File: src/rtl/ascon_pkg.sv
// -----------------------------------------------------------------------------
// ascon_pkg
// Shared definitions for the ASCON text sequencer and its neighbours at the
// top level: block geometry, sequencer state encoding and the helper that
// turns a remaining byte count into the byte count of the next beat.
// -----------------------------------------------------------------------------
package ascon_pkg;

  // One text block is 128 bits. Byte 0 of a block sits in bits [127:120].
  localparam int unsigned BLOCK_BYTES = 16;
  localparam int unsigned BLOCK_BITS  = BLOCK_BYTES * 8;

  typedef logic [BLOCK_BITS-1:0] block_t;
  typedef logic [4:0]            bytes_t;   // 0..16 valid bytes per beat

  typedef enum logic [2:0] {
    ST_IDLE    = 3'd0,
    ST_LOAD    = 3'd1,
    ST_FIRE    = 3'd2,
    ST_CAPTURE = 3'd3,
    ST_OUT     = 3'd4
  } seq_state_e;

  // min(remaining, BLOCK_BYTES). A remaining count of 0 yields 0, which is
  // how a zero-length job still produces its single, empty, final beat.
  function automatic bytes_t block_bytes(input logic [31:0] remaining);
    if (remaining > 32'(BLOCK_BYTES)) begin
      return bytes_t'(BLOCK_BYTES);
    end
    return remaining[4:0];
  endfunction

endpackage

File: src/rtl/ascon_text_sequencer_if.sv
// -----------------------------------------------------------------------------
// ascon_text_sequencer_if
// Text streaming bus of the sequencer: an input block stream (in_*) and an
// output beat stream (out_*), both valid/ready handshakes. A transfer happens
// on a rising clock edge where valid and ready are both high.
//
//   in_valid  / in_ready  / in_data   : next 128-bit text block towards the core
//   out_valid / out_ready / out_data  : processed 128-bit block
//   out_bytes                         : number of valid bytes in out_data (0..16)
//   out_last                          : final beat of the job
//
// Modports:
//   slave  - the sequencer (consumes in_*, produces out_*)
//   master - the surrounding system (produces in_*, consumes out_*)
// -----------------------------------------------------------------------------
interface ascon_text_sequencer_if;
  import ascon_pkg::*;

  logic   in_valid;
  logic   in_ready;
  block_t in_data;

  logic   out_valid;
  logic   out_ready;
  block_t out_data;
  bytes_t out_bytes;
  logic   out_last;

  modport slave (
    input  in_valid, in_data, out_ready,
    output in_ready, out_valid, out_data, out_bytes, out_last
  );

  modport master (
    output in_valid, in_data, out_ready,
    input  in_ready, out_valid, out_data, out_bytes, out_last
  );

endinterface

File: src/rtl/ascon_text_sequencer.sv
// -----------------------------------------------------------------------------
// ascon_text_sequencer
// Walks a text of 'length' bytes through an ASCON encrypt/decrypt core one
// 16-byte block at a time. Per block: LOAD takes a block from the input
// stream, FIRE pulses process_en to the core, CAPTURE takes the core result
// (registered by the core one cycle after process_en), OUT presents it on the
// output stream until accepted. A job always issues ceil(length/16) blocks,
// with a minimum of one (a zero-length job emits one empty final beat).
//
// The core itself lives next to this block at the top level; its x0..x4
// state chaining is wired there and does not pass through here.
//
// Ports:
//   clk, rst_n         clock, asynchronous active-low reset
//   start              one-cycle pulse, begins a job (ignored unless idle)
//   mode               0 encrypt, 1 decrypt (latched at start)
//   length             text length in bytes (latched at start)
//   abort              cancels the current job, back to idle next cycle
//   bus                text streams (slave side)
//   process_en         one-cycle strobe to the core
//   process_mode_sel   latched mode for the core
//   text_length        latched length for the core
//   text_position      byte offset of the current block
//   data_in            current text block for the core
//   data_out           core result, valid the cycle after process_en
//   process_err        core error, sampled while process_en is high
//   busy               high whenever a job is in progress
//   done               one-cycle pulse when the last beat is accepted
//   err                one-cycle pulse when the core reports an error
// -----------------------------------------------------------------------------
module ascon_text_sequencer
  import ascon_pkg::*;
(
  input  logic                         clk,
  input  logic                         rst_n,

  input  logic                         start,
  input  logic                         mode,
  input  logic [31:0]                  length,
  input  logic                         abort,

  ascon_text_sequencer_if.slave        bus,

  output logic                         process_en,
  output logic                         process_mode_sel,
  output logic [31:0]                  text_length,
  output logic [31:0]                  text_position,
  output block_t                       data_in,
  input  block_t                       data_out,
  input  logic                         process_err,

  output logic                         busy,
  output logic                         done,
  output logic                         err
);

  seq_state_e  state_q;

  // Job registers: fixed for the whole job.
  logic        mode_q;
  logic [31:0] length_q;
  logic [31:0] position_q;

  // Block registers.
  block_t      data_in_q;
  block_t      out_data_q;
  bytes_t      out_bytes_q;
  logic        out_last_q;

  // Registered control outputs.
  logic        in_ready_q;
  logic        out_valid_q;
  logic        process_en_q;
  logic        busy_q;
  logic        done_q;
  logic        err_q;

  // Geometry of the block at position_q. position_q never passes length_q,
  // so the unsigned 32-bit difference never wraps.
  logic [31:0] remaining_d;
  bytes_t      out_bytes_d;
  logic        out_last_d;

  // NOTE: an always_comb block must assign every output on every path; a
  // missed assignment would infer a latch. Here each signal is written
  // unconditionally.
  always_comb begin
    remaining_d = length_q - position_q;
    out_bytes_d = block_bytes(remaining_d);
    out_last_d  = (remaining_d <= 32'(BLOCK_BYTES));
  end

  // NOTE: state is updated only with non-blocking assignments so every
  // register samples values from before the edge, independent of the order
  // of statements below.
  always_ff @(posedge clk or negedge rst_n) begin
    if (!rst_n) begin
      // NOTE: the data-path registers (data_in, out_data, job registers) are
      // reset too, not just the control state, because they drive outputs
      // that must read zero during and after reset.
      state_q      <= ST_IDLE;
      mode_q       <= 1'b0;
      length_q     <= '0;
      position_q   <= '0;
      data_in_q    <= '0;
      out_data_q   <= '0;
      out_bytes_q  <= '0;
      out_last_q   <= 1'b0;
      in_ready_q   <= 1'b0;
      out_valid_q  <= 1'b0;
      process_en_q <= 1'b0;
      busy_q       <= 1'b0;
      done_q       <= 1'b0;
      err_q        <= 1'b0;
    end else begin
      // Pulses default low and are raised only on the transition that
      // causes them.
      done_q <= 1'b0;
      err_q  <= 1'b0;

      if (abort && (state_q != ST_IDLE)) begin
        // Abort beats every other event, including an output handshake or a
        // core error in the same cycle: no done, no err.
        state_q      <= ST_IDLE;
        in_ready_q   <= 1'b0;
        out_valid_q  <= 1'b0;
        process_en_q <= 1'b0;
        busy_q       <= 1'b0;
      end else begin
        unique case (state_q)
          ST_IDLE: begin
            if (start) begin
              mode_q     <= mode;
              length_q   <= length;
              position_q <= '0;
              in_ready_q <= 1'b1;
              busy_q     <= 1'b1;
              state_q    <= ST_LOAD;
            end
          end

          ST_LOAD: begin
            if (bus.in_valid) begin
              data_in_q    <= bus.in_data;
              in_ready_q   <= 1'b0;
              process_en_q <= 1'b1;
              state_q      <= ST_FIRE;
            end
          end

          ST_FIRE: begin
            // process_en is high for exactly this one cycle.
            process_en_q <= 1'b0;
            if (process_err) begin
              err_q   <= 1'b1;
              busy_q  <= 1'b0;
              state_q <= ST_IDLE;
            end else begin
              state_q <= ST_CAPTURE;
            end
          end

          ST_CAPTURE: begin
            // The core registered its result at the end of FIRE.
            out_data_q  <= data_out;
            out_bytes_q <= out_bytes_d;
            out_last_q  <= out_last_d;
            out_valid_q <= 1'b1;
            state_q     <= ST_OUT;
          end

          ST_OUT: begin
            if (bus.out_ready) begin
              out_valid_q <= 1'b0;
              if (out_last_q) begin
                done_q  <= 1'b1;
                busy_q  <= 1'b0;
                state_q <= ST_IDLE;
              end else begin
                position_q <= position_q + 32'(BLOCK_BYTES);
                in_ready_q <= 1'b1;
                state_q    <= ST_LOAD;
              end
            end
          end

          default: begin
            state_q <= ST_IDLE;
          end
        endcase
      end
    end
  end

  assign bus.in_ready      = in_ready_q;
  assign bus.out_valid     = out_valid_q;
  assign bus.out_data      = out_data_q;
  assign bus.out_bytes     = out_bytes_q;
  assign bus.out_last      = out_last_q;

  assign process_en        = process_en_q;
  assign process_mode_sel  = mode_q;
  assign text_length       = length_q;
  assign text_position     = position_q;
  assign data_in           = data_in_q;

  assign busy              = busy_q;
  assign done              = done_q;
  assign err               = err_q;

endmodule
File: src/flat_wrapper.sv
// flat-port wrapper written by rule: the top's interface ports become plain ports
module ascon_text_sequencer_flat import ascon_pkg::*;
  (clk, rst_n, start, mode, length, abort, process_en, process_mode_sel, text_length, text_position, data_in, data_out, process_err, busy, done, err, bus_in_valid, bus_in_data, bus_out_ready, bus_in_ready, bus_out_valid, bus_out_data, bus_out_bytes, bus_out_last);
  ascon_text_sequencer_if bus_i ();
  input  logic clk;
  input  logic rst_n;
  input  logic start;
  input  logic mode;
  input  logic [31:0] length;
  input  logic abort;
  output logic process_en;
  output logic process_mode_sel;
  output logic [31:0] text_length;
  output logic [31:0] text_position;
  output block_t data_in;
  input  block_t data_out;
  input  logic process_err;
  output logic busy;
  output logic done;
  output logic err;
  input wire logic [$bits(bus_i.in_valid)-1:0] bus_in_valid;
  input wire logic [$bits(bus_i.in_data)-1:0] bus_in_data;
  input wire logic [$bits(bus_i.out_ready)-1:0] bus_out_ready;
  output wire logic [$bits(bus_i.in_ready)-1:0] bus_in_ready;
  output wire logic [$bits(bus_i.out_valid)-1:0] bus_out_valid;
  output wire logic [$bits(bus_i.out_data)-1:0] bus_out_data;
  output wire logic [$bits(bus_i.out_bytes)-1:0] bus_out_bytes;
  output wire logic [$bits(bus_i.out_last)-1:0] bus_out_last;
  assign bus_i.in_valid = bus_in_valid;
  assign bus_i.in_data = bus_in_data;
  assign bus_i.out_ready = bus_out_ready;
  assign bus_in_ready = bus_i.in_ready;
  assign bus_out_valid = bus_i.out_valid;
  assign bus_out_data = bus_i.out_data;
  assign bus_out_bytes = bus_i.out_bytes;
  assign bus_out_last = bus_i.out_last;
  ascon_text_sequencer u_core (.clk(clk), .rst_n(rst_n), .start(start), .mode(mode), .length(length), .abort(abort), .bus(bus_i), .process_en(process_en), .process_mode_sel(process_mode_sel), .text_length(text_length), .text_position(text_position), .data_in(data_in), .data_out(data_out), .process_err(process_err), .busy(busy), .done(done), .err(err));
endmodule
File: config.mk
export PLATFORM = ihp-sg13g2
export DESIGN_NAME = ascon_text_sequencer_flat
export DESIGN_NICKNAME = d
export VERILOG_FILES = /design/src/rtl/ascon_pkg.sv /design/src/rtl/ascon_text_sequencer_if.sv /design/src/rtl/ascon_text_sequencer.sv /design/src/flat_wrapper.sv
export SDC_FILE = /design/constraint.sdc
export NUM_CORES = 1
export LEC_CHECK = 0
export BUFFER_PORTS_ARGS = -buffer_cell sg13g2_buf_2
export CORE_MARGIN = 22
export CORE_UTILIZATION = 45
export CTS_CLUSTER_DIAMETER = 120
export DETAILED_ROUTE_END_ITERATION = 6
export GPL_ROUTABILITY_DRIVEN = 1
export PLACE_DENSITY = 0.84
export SETUP_SLACK_MARGIN = 0.05
export SYNTH_ARGS = -nofsm -noshare
export SYNTH_HDL_FRONTEND = slang
export SYNTH_SLANG_ARGS = --single-unit
File: constraint.sdc
create_clock -name clk -period 2.69 [get_ports clk]
set_clock_uncertainty 0.2 [all_clocks]
set_input_delay 0.1345 -clock clk [delete_from_list [all_inputs] [get_ports clk]]
set_output_delay 0.1345 -clock clk [all_outputs]
set_load 0.005 [all_outputs]
# Word level (Yosys, flattened, before mapping)
# Cells that the tools add are included.
[classes] n_bitwise=1 muxes=38 reduce_logical=17 eq_ne=13 n_lt_le_gt_ge=2 add_sub_neg=2
[ops] operator="$mux 32" count=3
[ops] operator="$pmux 32 s2" count=1
[ops] operator="$add 32x5->32 const B" count=1
[ops] operator="$gt 32x5->1 const B" count=1
[ops] operator="$le 32x5->1 const B" count=1
[ops] operator="$sub 32x32->32" count=1
[ops] operator="$mux 1" count=22
[ops] operator="$pmux 3 s5" count=1
[ops] operator="$reduce_and 5->1" count=3
[ops] operator="$mux 3" count=4
[ops] operator="$ne 3x2->1 const B" count=4
[ops] operator="$mux 5" count=2
[ops] operator="$reduce_and 3->1" count=3
[ops] operator="$reduce_bool 3->1" count=3
[ops] operator="$reduce_bool 4->1" count=2
[ops] operator="$eq 3x2->1 const B" count=2
[ops] operator="$ne 2x2->1 const B" count=3
[ops] operator="$pmux 1 s3" count=2
[ops] operator="$reduce_and 2->1" count=3
[ops] operator="$pmux 1 s2" count=2
[ops] operator="$eq 3x1->1 const B" count=1
[ops] operator="$eq 3x3->1 const B" count=1
[ops] operator="$logic_not 3->1" count=1
[ops] operator="$ne 3x1->1 const B" count=1
[ops] operator="5 further kinds" count=5
[word_totals] output_inout_bits=333 regBits=336 elab_cells=87 in_bits=296

# Logic depth before layout (Yosys ltp)
# Gate-level depths: netlist of run 1.
[logic_depth] word_depth=4 ltp_mapped=15

# Worst setup path after synthesis of run 1
# Ideal clock, no wire load.
[synth_path] kind="reg2reg" from="register u_core.position_q[4], in the netlist u_core.text_position[4]" to="register u_core.out_bytes_q[4], in the netlist u_core.bus.out_bytes[4]" arrival_ns=1.795 path_buffers=5 synth_period_minus_slack_ns=2.119 t_required_ns=2.366 setup_time_ns=0.124 setup_slack_ns=0.571 path_stages_with_launch=16 cell_sequence="dfrbpq_1 buf_8 nand2b_2 a221oi_1 a221oi_1 buf_4 a221oi_1 buf_4 o21ai_1 buf_4 or4_2 nand4_1 and3_1 buf_4 and4_1 a21oi_1"
[synth_via] elab_chain_len=4
[synth_rtl] element="start: declaration" line="ascon_text_sequencer.sv:62" source="logic [31:0] position_q;"
[synth_rtl] element="start signal: assignment" line="ascon_text_sequencer.sv:180" source="position_q <= position_q + 32'(BLOCK_BYTES);"
[synth_rtl] element="$sub 32x32->32 (*)" line="ascon_text_sequencer.sv:88" source="remaining_d = length_q - position_q;"
[synth_rtl] element="$gt 32x5->1" line="ascon_pkg.sv:27" source="if (remaining > 32'(BLOCK_BYTES)) begin"
[synth_rtl] element="$mux 1" line="ascon_pkg.sv:27"
[synth_rtl] element="$mux 5 (*)" line="ascon_pkg.sv:30" source="return remaining[4:0];"
[synth_rtl] element="end signal: assignment" line="ascon_text_sequencer.sv:166" source="out_bytes_q <= out_bytes_d;"
[synth_rtl] element="end: declaration" line="ascon_text_sequencer.sv:67" source="bytes_t out_bytes_q;"
# Every way passes the cells marked *; elsewhere a longest branch is shown, timed or not.
# A chain may end at the register's enable or synchronous reset.

# Final worst setup path of run 1
[layout_path] from="register u_core.length_q[12], in the netlist u_core.text_length[12]" to="register u_core.out_bytes_q[0], in the netlist u_core.bus.out_bytes[0]"
[layout_via] elab_chain_len=4
[layout_rtl] element="start: declaration" line="ascon_text_sequencer.sv:61" source="logic [31:0] length_q;"
[layout_rtl] element="start signal: assignment" line="ascon_text_sequencer.sv:134" source="length_q <= length;"
[layout_rtl] element="$sub 32x32->32" line="ascon_text_sequencer.sv:88"
[layout_rtl] element="$gt 32x5->1" line="ascon_pkg.sv:27"
[layout_rtl] element="$mux 1" line="ascon_pkg.sv:27"
[layout_rtl] element="$mux 5" line="ascon_pkg.sv:30"
# No other way between the ends.

==> qor.csv, run 1 <==
stage,metric,value,unit
setup_path,critical path startpoint category,flop,
floorplan,Ports,629,
route,Routed WL per cell,46.18,um
setup_path,Crit path buffers/inverters,2,
sta,"Slew Viols, Final",0,
finish,Area growth syn-to-layout,46.22,%
sta,final setup vio count,0,
route,via count,15710,
grt,total grt overflow,0,
route,final WL,107000,um
synthesis,post-synthesis xor/xnor area fraction,2.075,%
setup_path,Top delay family on crit path,simple AND/OR/NAND/NOR gates,
clock_network,Skew-Pair Late Insertion Delay,310,ps
floorplan,Die Y,293.4,um
sta,worst setup margin,162.7,ps
synthesis,Syn Std Cell Area,27980,um^2
clock_network,Clock Path Buffers,3,
synthesis,Seq cells post-synth,332,
grt,total track usage,15.46,%
finish,share of post-route cells with drive strength above 1,30.44,%
clock_network,clk root buf,buf_8,
synthesis,share of the synthesized area in the top cell type,58.13,%
placement,hpwl dp,68470,um
flow_run,max cap viols,0,
synthesis,simple-gate share of the synthesized area,10.56,%
grt,vias in the first global route,15290,
run_status,status,"complete, no violations",
power,Lkg Pwr,1729,nW
synthesis,Netlist cell types,39,
grt,largest net degree at the start of global routing,9,
clock_network,CTS H-Tree Depth,3,
finish,Antenna diodes,0,
route,vias per cell,6.784,
clock_network,CTS resizes,0,
sta,Slew @ Worst Pin,436.3,ps
sta,Sum Neg Setup Slack,0,ps
synthesis,top_reg_cell synth,dfrbpq_1,
synthesis,largest family of logic cells by synthesized area,multiplexers,
sta,Hold Worst Slack,99.64,ps
sta,pins over their fanout limit,0,
synthesis,Compound-Gate Fraction of Synth Area,6.553,%
route,# DRC,0,
floorplan,Placement Rows,65,
clock_network,TritonCTS Buffers,51,
setup_path,CP endpoint kind,flop,
sta,RSZ-0062 raised after global routing,false,
clock_network,Clock Sinks,332,
placement,"worst slack, placed",208.7,ps
placement,IO buf count,624,
sta,Slew HR,82.60,%
route,highest routed layer,Metal5,
grt,first-pass GRT wire length,144600,um
route,"antenna viol nets, final",0,
route,WL Metal2,49940,um
grt,antenna violations before repair,0,
setup_path,CP Class,reg2reg,
floorplan,Die X,293.4,um
power,peak supply drop,10340,uV
setup_path,Worst Path Arrival,2500,ps
setup_path,"slowest stage delay, CP",260,ps
setup_path,"Slowest-stage cell, CP",dfrbpq_1,
synthesis,Post-Syn Area per Cell,21.67,um^2
route,Metal4 routed WL,8412,um
sta,maximum clock frequency,395.7,MHz
sta,minimum clock period,2527,ps
route,initial drt markers,1471,
finish,NumNets Final,2606,
sta,endpoints failing hold,0,
placement,gpl congestion,0.6704,
setup_path,CP cell instances,xnor2_1 -> and3_1 -> and4_1 -> a221oi_1 -> buf_2 -> buf_1 -> o21ai_1 -> mux2_2 -> a221oi_1 -> and4_1 -> nand4_1 -> o21ai_1,
route,Metal3 wire len,47900,um
sta,period utilization,93.95,%
worst_hold_path,hold crit path type,reg2reg,
synthesis,synth warn,1,
finish,fillers,2405,
route,drt first pass iters,6,
floorplan,die area,86060,um^2
synthesis,mux cell area share after synthesis,18.42,%
clock_network,CTS tree,done,
power,power per cell area,528.3,nW/um^2
setup_path,WP data required,2660,ps
clock_network,clock slew at reported path FFs,30,ps
floorplan,TAP cells,0,
synthesis,Syn Inst Count,1291,
setup_path,Worst Path Max Fanout,8,
synthesis,synth top area cells,"dfrbpq_1 58%, mux2_1 18%, o21ai_1 2.7%",
floorplan,initial core utilization,45.72,%
floorplan,core area,61210,um^2
synthesis,sequential area share after synthesis,58.13,%
synthesis,Synth area leader,dfrbpq_1,
==> area by class of cell <==
cell class / instances / area, um^2 / share of cell area, %
flip-flops and latches: 332 / 16260 / 39.75
multi-input cells: 830 / 10520 / 25.72
clock buffers: 57 / 2390 / 5.840
tie cells: 4 / 29.03 / 0.07095
clock inverters: 2 / 14.52 / 0.03548
inverters: 30 / 165.1 / 0.4035
repair buffers: 1061 / 11530 / 28.18
==> cells in the mapped netlist, types with 10 or more instances <==
| library cell | n |
|---|---|
| or2_1 | 10 |
| nor3_1 | 17 |
| mux2_1 | 283 |
| and2_1 | 19 |
| and3_1 | 11 |
| a221oi_1 | 17 |
| buf_8 | 13 |
| inv_1 | 29 |
| xor2_1 | 14 |
| a22oi_1 | 17 |
| xnor2_1 | 26 |
| o21ai_1 | 84 |
| nand3_1 | 26 |
| buf_4 | 11 |
| nand2b_1 | 44 |
| buf_1 | 64 |
| a21o_1 | 14 |
| nor2_1 | 54 |
| nor2b_1 | 32 |
| nand2_1 | 62 |
| a21oi_1 | 51 |
| dfrbpq_1 | 332 |
| nand4_1 | 11 |
| buf_2 | 10 |
==> cells in the final DEF (no fill, tap or decap), drive strengths merged, types with 10 or more instances in the layout <==
| cell | n |
|---|---|
| a21o | 14 |
| a21oi | 51 |
| a221oi | 17 |
| a22oi | 17 |
| and2 | 19 |
| and3 | 11 |
| buf | 822 |
| dfrbpq | 332 |
| dlygate4sd3 | 296 |
| inv | 32 |
| mux2 | 284 |
| nand2 | 62 |
| nand2b | 45 |
| nand3 | 26 |
| nand4 | 11 |
| nor2 | 56 |
| nor2b | 35 |
| nor3 | 18 |
| nor4 | 12 |
| o21ai | 84 |
| or2 | 10 |
| xnor2 | 26 |
| xor2 | 14 |
==> report_power, final <==
group          switching [mW]  internal, mW
clock network            1.58          2.83
logic                    3.09          3.21
registers                1.23          9.67
==> final timing paths <==
path | end | slack (ps) | start | cells after the start
max | u_core.bus.out_bytes[0] | 160 | u_core.text_length[12] | 12
min | u_core.busy | 100 | u_core.busy | 2
max reg2reg | u_core.bus.out_bytes[0] | 160 | u_core.text_length[12] | 12
min reg2reg | u_core.busy | 100 | u_core.busy | 2
max in group asynchronous | u_core.bus.out_data[32] | 900 | rst_n | 6
min in group asynchronous | u_core.bus.out_valid | 340 | rst_n | 2
==> sequential cells by signal, indices dropped and copies added (netlist names) <==
| name | cells |
|---|---|
| u_core.busy | 1 |
| u_core.bus.out_valid | 1 |
| u_core.bus.out_bytes | 5 |
| u_core.state_q | 3 |
| u_core.bus.in_ready | 1 |
| u_core.bus.out_data | 128 |
| u_core.data_in | 128 |
| u_core.err | 1 |
| u_core.process_mode_sel | 1 |
| u_core.bus.out_last | 1 |
| u_core.text_length | 32 |
| u_core.process_en | 1 |
| u_core.text_position | 28 |
| u_core.done | 1 |
==> stage by stage <==
step	cell area, um^2	instances	power [mW]	util [%]
floorplan	28000	1294	13.18	-
global placement	33650	1957	15.93	54.97
finish	40910	2316	21.62	66.84
detailed placement	33650	1957	16.11	54.97
global route	40910	2316	22.18	66.84
CTS	40880	2312	20.88	66.79
==> worst reg2reg max path, stage by stage, from the launching register on <==
cell and delay, ps:
dfrbpq_1 260, xnor2_1 190, and3_1 180, and4_1 170, a221oi_1 70, buf_2 110
buf_1 150, o21ai_1 160, mux2_2 210, a221oi_1 150, and4_1 260, nand4_1 140
o21ai_1 120
==> what timing repair did <==
item,CTS,global route
setup buffers,0,4
endpoints found under the setup margin,0,5
hold buffers,296,0
endpoints found under the hold margin,299,0
==> routing by layer <==
metal | up-vias | global-route usage, %
Metal1 | 6817 | -
Metal2 | 7881 | 36.65
Metal3 | 961 | 24.14
Metal4 | 52 | 2.292
Metal5 | - | 0.2925
==> kinds of logic after synthesis <==
kind of cell	count (synthesis)
DFF	332
and+or+nand+nor	323
muxes	284
AOI/OAI and AO/OA	183
buffers and inverters	128
xor gates and xnor gates	40
other	1
Power figures use the tool's default switching activity.
==> run 2, diff against run 1 <==
PLACE_DENSITY = 0.87   (was 0.84)
clock period = 2.1 ns   (was 2.69 ns; I/O delays follow)
==> qor.csv, run 2 (same netlist as run 1, synthesis figures left out) <==
stage,metric,value,unit,change
grt,first-pass GRT wire length,148700,um,"was 144,600 um"
sta,endpoints failing hold,0,,unchanged
power,Clock power frac,20.4,%,about the same
placement,gpl congestion,0.6749,,was 0.6704
power,Comb pwr share,30.4,%,was 29.1%
clock_network,clock slew at reported path FFs,30,ps,about the same
floorplan,core area,61210,um^2,unchanged
clock_network,Skew-Pair Late Insertion Delay,320,ps,was 310 ps
route,vias per cell,6.705,,was 6.784
setup_path,Worst setup endpoint,u_core.bus.out_bytes[0],,unchanged
setup_path,"Slowest-stage cell, CP",dfrbpq_1,,unchanged
setup_path,Worst Setup SP,u_core.text_position[17],,was u_core.text_length[12]
setup_path,reg2reg end,u_core.bus.out_bytes[0],,unchanged
power,switching fraction of total power,27.64,%,was 27.32%
grt,total track usage,15.86,%,was 15.46%
clock_network,clk root buf,buf_8,,unchanged
placement,IO buf count,624,,unchanged
sta,pins over their fanout limit,0,,unchanged
finish,most frequent cells in the layout,"654 x buf_2, 324 x dfrbpq_1, 300 x dlygate4sd3_1",,"was 630 x buf_2, 332 x dfrbpq_1, 296 x dlygate4sd3_1"
sta,maximum clock frequency,452.9,MHz,was 395.7 MHz
setup_path,R2R setup slack,-110,ps,was 160 ps
power,peak supply drop,10920,uV,"was 10,340 uV"
power,internal cell power,20.39,mW,was 15.71 mW
finish,NumNets Final,2739,,"was 2,606"
sta,final setup vio count,6,,was 0
sta,period utilization,105.1,%,was 93.95%
power,Lkg Pwr,1677,nW,was 1729 nW
sta,"Slew Viols, Final",0,,unchanged
grt,total grt overflow,0,,unchanged
setup_path,WP data required,2080,ps,was 2660 ps
sta,worst setup margin,-108.1,ps,was 162.7 ps
finish,share of post-route cells with drive strength above 1,30.76,%,was 30.44%
setup_path,Reg2Reg Depth,10,,was 12
clock_network,CTS H-Tree Depth,3,,unchanged
clock_network,TritonCTS Buffers,51,,unchanged
setup_path,critical path startpoint category,flop,,unchanged
finish,"most common cell after layout, fill and taps aside",buf_2,,unchanged
floorplan,Die Y,293.4,um,unchanged
route,Metal4 routed WL,8890,um,was 8412 um
sta,Slew @ Worst Pin,338.7,ps,was 436.3 ps
floorplan,TAP cells,0,,unchanged
route,WL Metal2,50740,um,"was 49,940 um"
placement,hpwl dp,70360,um,"was 68,470 um"
setup_path,Worst Path Max Fanout,8,,unchanged
floorplan,Ports,629,,unchanged
route,highest routed layer,Metal5,,unchanged
grt,largest net degree at the start of global routing,9,,unchanged
setup_path,worst r2r src,u_core.text_position[17],,was u_core.text_length[12]
sta,RSZ-0062 raised after global routing,true,,was false
route,final WL,109200,um,"was 107,000 um"
grt,vias in the first global route,15800,,"was 15,290"
run_status,status,"finished, violations left",,"was complete, no violations"
setup_path,Top delay family on crit path,simple AND/OR/NAND/NOR gates,,unchanged
floorplan,die area,86060,um^2,unchanged
placement,"worst slack, placed",-127.7,ps,was 208.7 ps
setup_path,CP cell instances,nor2b_2 -> o21ai_1 -> a21o_1 -> and2_1 -> nor4_1 -> and4_1 -> and4_2 -> and4_2 -> nand4_1 -> o21ai_1,,was xnor2_1 -> and3_1 -> and4_1 -> a221oi_1 -> buf_2 -> buf_1 -> o21ai_1 -> mux2_2 -> a221oi_1 -> and4_1 -> nand4_1 -> o21ai_1
floorplan,initial core utilization,45.72,%,unchanged
setup_path,Worst Path Arrival,2190,ps,was 2500 ps
floorplan,Die X,293.4,um,unchanged
setup_path,CP endpoint kind,flop,,unchanged
route,Routed WL per cell,44.60,um,was 46.18 um
route,# DRC,0,,unchanged
finish,Area growth syn-to-layout,50.40,%,was 46.22%
route,"antenna viol nets, final",0,,unchanged
sta,Hold Worst Slack,99.26,ps,was 99.64 ps
power,Flop pwr share,49.2,%,was 50.5%
route,initial drt markers,1640,,"was 1,471"
flow_run,max cap viols,0,,unchanged
finish,Antenna diodes,0,,unchanged
run_status,failing checks,setup timing,,
setup_path,Levels on crit path,10,,was 12
clock_network,CTS tree,done,,unchanged
setup_path,CP Class,reg2reg,,unchanged
worst_hold_path,hold crit path type,reg2reg,,unchanged
route,Metal3 wire len,48650,um,"was 47,900 um"
power,power per cell area,669.6,nW/um^2,was 528.3 nW/um^2
setup_path,Crit path buffers/inverters,0,,was 2
floorplan,Placement Rows,65,,unchanged
clock_network,Clock Path Buffers,3,,unchanged
grt,antenna violations before repair,0,,unchanged
setup_path,"slowest stage delay, CP",220,ps,was 260 ps
worst_hold_path,Hold Startpoint,u_core.bus.out_bytes[3],,was u_core.busy
sta,Slew HR,86.49,%,was 82.60%
route,drt first pass iters,5,,was 6
route,via count,16410,,"was 15,710"
sta,minimum clock period,2208,ps,was 2527 ps
power,switching power total,7.788,mW,was 5.906 mW
clock_network,Clock Sinks,332,,unchanged
-- run 2: cell count changes in the layout (fill, tap and decap cells not counted), sizes merged --
cell / previous run / this run
buf: 822 / 951
inv: 32 / 31
dlygate4sd3: 296 / 300
-- run 2: worst min-delay path: cells and delay by family, from the launching register on --
family / cells / cell delay (ps)
AO/OA/AOI/OAI: 2 / 90
flip-flops: 1 / 180
-- run 2: worst min path at each step --
stage               slack [ps]                 endpoint  cells after the start
floorplan                   -7               u_core.err                      2
global placement            70   u_core.text_length[20]                      3
detailed placement          70   u_core.text_length[19]                      3
CTS                         80   u_core.text_length[10]                      4
global route                80   u_core.text_length[17]                      3
finish                     100  u_core.bus.out_bytes[3]                      2
-- run 2: final cells by class --
type / instances / area [um^2]
Clock inverter: 1 / 10.89
Clock buffer: 57 / 2390
Timing Repair Buffer: 1194 / 12640
Fill cell: 2328 / 19120
Multi-Input combinational cell: 830 / 10570
Sequential cell: 332 / 16280
Inverter: 30 / 165.1
Tie cell: 4 / 29.03
-- run 2: power by group through the flow --
| stage | Clock (mW) | Sequential [mW] | Combinational (mW) |
|---|---|---|---|
| detailed placement | 0 | 13.5 | 7.43 |
| global placement | 0 | 13.4 | 7.29 |
| floorplan | 0 | 13.3 | 3.57 |
| CTS | 5.59 | 13.5 | 8.02 |
| finish | 5.74 | 13.9 | 8.58 |
| global route | 5.88 | 14.0 | 9.02 |
-- run 2: stage by stage --
stage | cells | util [%] | instance area [um^2] | setup TNS [ps] | power [mW]
3_3_place_gp | 2067 | 56.41 | 34530 | 0 | 20.65
4_1_cts | 2427 | 68.41 | 41870 | -183.1 | 27.13
3_5_place_dp | 2067 | 56.41 | 34530 | -504.6 | 20.94
5_1_grt | 2448 | 68.76 | 42090 | -1055 | 28.86
6_report | 2448 | 68.76 | 42090 | -341.0 | 28.18
2_1_floorplan | 1294 | - | 28020 | 0 | 16.90
-- run 2: per-layer routing --
metal | track usage, % | vias up
Metal5 | 0.3086 | -
Metal3 | 24.68 | 1134
Metal1 | - | 7107
Metal2 | 37.83 | 8110
Metal4 | 2.212 | 63
-- run 2: timing repair --
| action | CTS | global route |
|---|---|---|
| gates resized for setup | 11 | 19 |
| pin swaps | 16 | 20 |
| setup endpoints to repair | 6 | 27 |
| hold buffers | 300 | 0 |
| gates cloned | 0 | 0 |
| setup buffers | 2 | 23 |
| hold endpoints to repair | 302 | 0 |
==> run 3, diff against run 2 <==
CAP_MARGIN = 20   (was default)
PLACE_DENSITY = 0.84   (was 0.87)
clock period = 2.3 ns   (was 2.1 ns; I/O delays follow)
==> qor.csv, run 3 (same netlist as run 1, synthesis figures left out) <==
stage,metric,value,unit,change
run_status,status,"complete, no violations",,"was finished, violations left"
sta,final setup vio count,0,,was 6
sta,Slew HR,82.52,%,was 86.49%
route,via count,15870,,"was 16,410"
floorplan,Die X,293.4,um,unchanged
clock_network,clk root buf,buf_8,,unchanged
sta,Hold Worst Slack,2.314,ps,was 99.26 ps
finish,Area growth syn-to-layout,47.58,%,was 50.40%
grt,total track usage,15.67,%,was 15.86%
finish,"Design Area, Final",41300,um^2,"was 42,090 um^2"
clock_network,Clock Path Buffers,3,,unchanged
finish,fillers,2376,,"was 2,328"
clock_network,clock slew at reported path FFs,30,ps,about the same
placement,"Cell Area, Placed",33930,um^2,"was 34,530 um^2"
clock_network,CTS tree,done,,unchanged
finish,multi-input combinational cell area,10550,um^2,"was 10,570 um^2"
setup_path,critical path startpoint category,input port,,was flop
placement,gpl congestion,0.6686,,was 0.6749
setup_path,WP data required,2290,ps,was 2080 ps
floorplan,core area,61210,um^2,unchanged
placement,IO buf count,624,,unchanged
finish,share of post-route cells with drive strength above 1,31.13,%,was 30.76%
floorplan,TAP cells,0,,unchanged
grt,total grt overflow,0,,unchanged
grt,largest net degree at the start of global routing,9,,unchanged
grt,antenna violations before repair,0,,unchanged
setup_path,CP endpoint kind,flop,,unchanged
route,# DRC,0,,unchanged
sta,worst setup margin,100.5,ps,was -108.1 ps
floorplan,die area,86060,um^2,unchanged
clock_network,Skew-Pair Late Insertion Delay,330,ps,was 320 ps
floorplan,Ports,629,,unchanged
clock_network,CTS H-Tree Depth,3,,unchanged
finish,Antenna diodes,0,,unchanged
route,"antenna viol nets, final",0,,unchanged
grt,first-pass GRT wire length,146400,um,"was 148,700 um"
sta,pins over their fanout limit,0,,unchanged
route,vias per cell,6.738,,was 6.705
flow_run,max cap viols,0,,unchanged
sta,minimum clock period,2200,ps,
power,final total power,25.45,mW,was 28.18 mW
clock_network,TritonCTS Buffers,51,,unchanged
finish,"Core Util, Final",67.47,%,was 68.76%
route,initial drt markers,1496,,"was 1,640"
sta,"Slew Viols, Final",0,,unchanged
floorplan,Die Y,293.4,um,unchanged
floorplan,initial core utilization,45.72,%,unchanged
setup_path,Worst Path Arrival,2190,ps,about the same
sta,period utilization,95.63,%,
sta,Slew @ Worst Pin,438.3,ps,was 338.7 ps
clock_network,Clock Sinks,332,,unchanged
sta,maximum clock frequency,454.6,MHz,
setup_path,CP Class,in2reg,,was reg2reg
placement,hpwl dp,69590,um,"was 70,360 um"
floorplan,Placement Rows,65,,unchanged
finish,sequential cell area,16270,um^2,"was 16,280 um^2"
route,drt first pass iters,5,,unchanged
finish,most frequent cells in the layout,"649 x buf_2, 330 x dfrbpq_1, 297 x dlygate4sd3_1",,"was 654 x buf_2, 324 x dfrbpq_1, 300 x dlygate4sd3_1"
setup_path,Worst Path Max Fanout,8,,unchanged
route,Routed WL per cell,46.06,um,was 44.60 um
finish,NumNets Final,2646,,"was 2,739"
sta,endpoints failing hold,0,,unchanged
placement,"worst slack, placed",26.05,ps,was -127.7 ps
power,power per cell area,616.4,nW/um^2,was 669.6 nW/um^2
grt,vias in the first global route,15200,,"was 15,800"
power,peak supply drop,11020,uV,"was 10,920 uV"
worst_hold_path,hold crit path type,in2async,,was reg2reg
sta,RSZ-0062 raised after global routing,true,,unchanged
route,final WL,108500,um,"was 109,200 um"
finish,"most common cell after layout, fill and taps aside",buf_2,,unchanged
finish,Non-Filler Instances,2355,,"was 2,448"
sta,Sum Neg Setup Slack,0,ps,was -341.0 ps
power,Lkg Pwr,1712,nW,was 1677 nW
placement,placed insts,1990,,"was 2,067"
[run 3: cell count changes in the layout (fill, tap and decap cells not counted), moves of 3 or more]
cell / previous run / this run
buf_1: 234 / 153
buf_2: 654 / 649
dfrbpq_1: 324 / 330
dfrbpq_2: 8 / 2
dlygate4sd3_1: 300 / 297
nor2b_1: 26 / 29
nor2b_2: 9 / 6
[run 3: final cells by class]
class,instances,area share (%)
clock buffers,57,5.786
clock inverters,1,0.02636
inverters,30,0.3998
multi-input cells,830,25.54
flip-flops and latches,332,39.39
tie cells,4,0.07030
repair buffers,1101,28.78
[run 3: final timing paths]
| path | startpoint | to | slack, ps | cells after the start |
|---|---|---|---|---|
| max | abort | u_core.bus.out_data[33] | 100 | 9 |
| min | rst_n | u_core.bus.out_data[46] | 2 | 2 |
| max reg2reg | u_core.text_length[4] | u_core.bus.out_bytes[0] | 110 | 13 |
| min reg2reg | u_core.busy | u_core.busy | 100 | 2 |
| max in group asynchronous | rst_n | u_core.data_in[19] | 1020 | 5 |
| min in group clk | u_core.busy | u_core.busy | 100 | 2 |
[run 3: power breakdown]
group	switching, mW	internal (mW)
Sequential	1.41	11.3
Clock	1.90	3.31
Combinational	3.70	3.83
[run 3: worst max-delay path, stage by stage]
cell           delay, ps
dlygate4sd3_1        390
buf_2                100
nand2b_1             100
nor2_1               200
buf_2                230
buf_1                250
buf_1                310
buf_2                240
mux2_1               250
[run 3: what timing repair did]
item,in CTS,in global routing
setup buffers,0,12
setup endpoints to repair,12,35
endpoints found under the hold margin,299,0
pin swaps,0,19
hold buffers,297,0
gates resized for setup,3,13
[run 3: metal layers]
layer / up-vias / wire length [um] / GRT usage (%) / part of all wire (%)
Metal2: 7872 / 51780 / 38.28 / 48
Metal1: 6901 / - / - / -
Metal5: - / 773 / 0.3126 / 0.71
Metal4: 38 / 7722 / 1.315 / 7.1
Metal3: 1057 / 48190 / 24.36 / 44
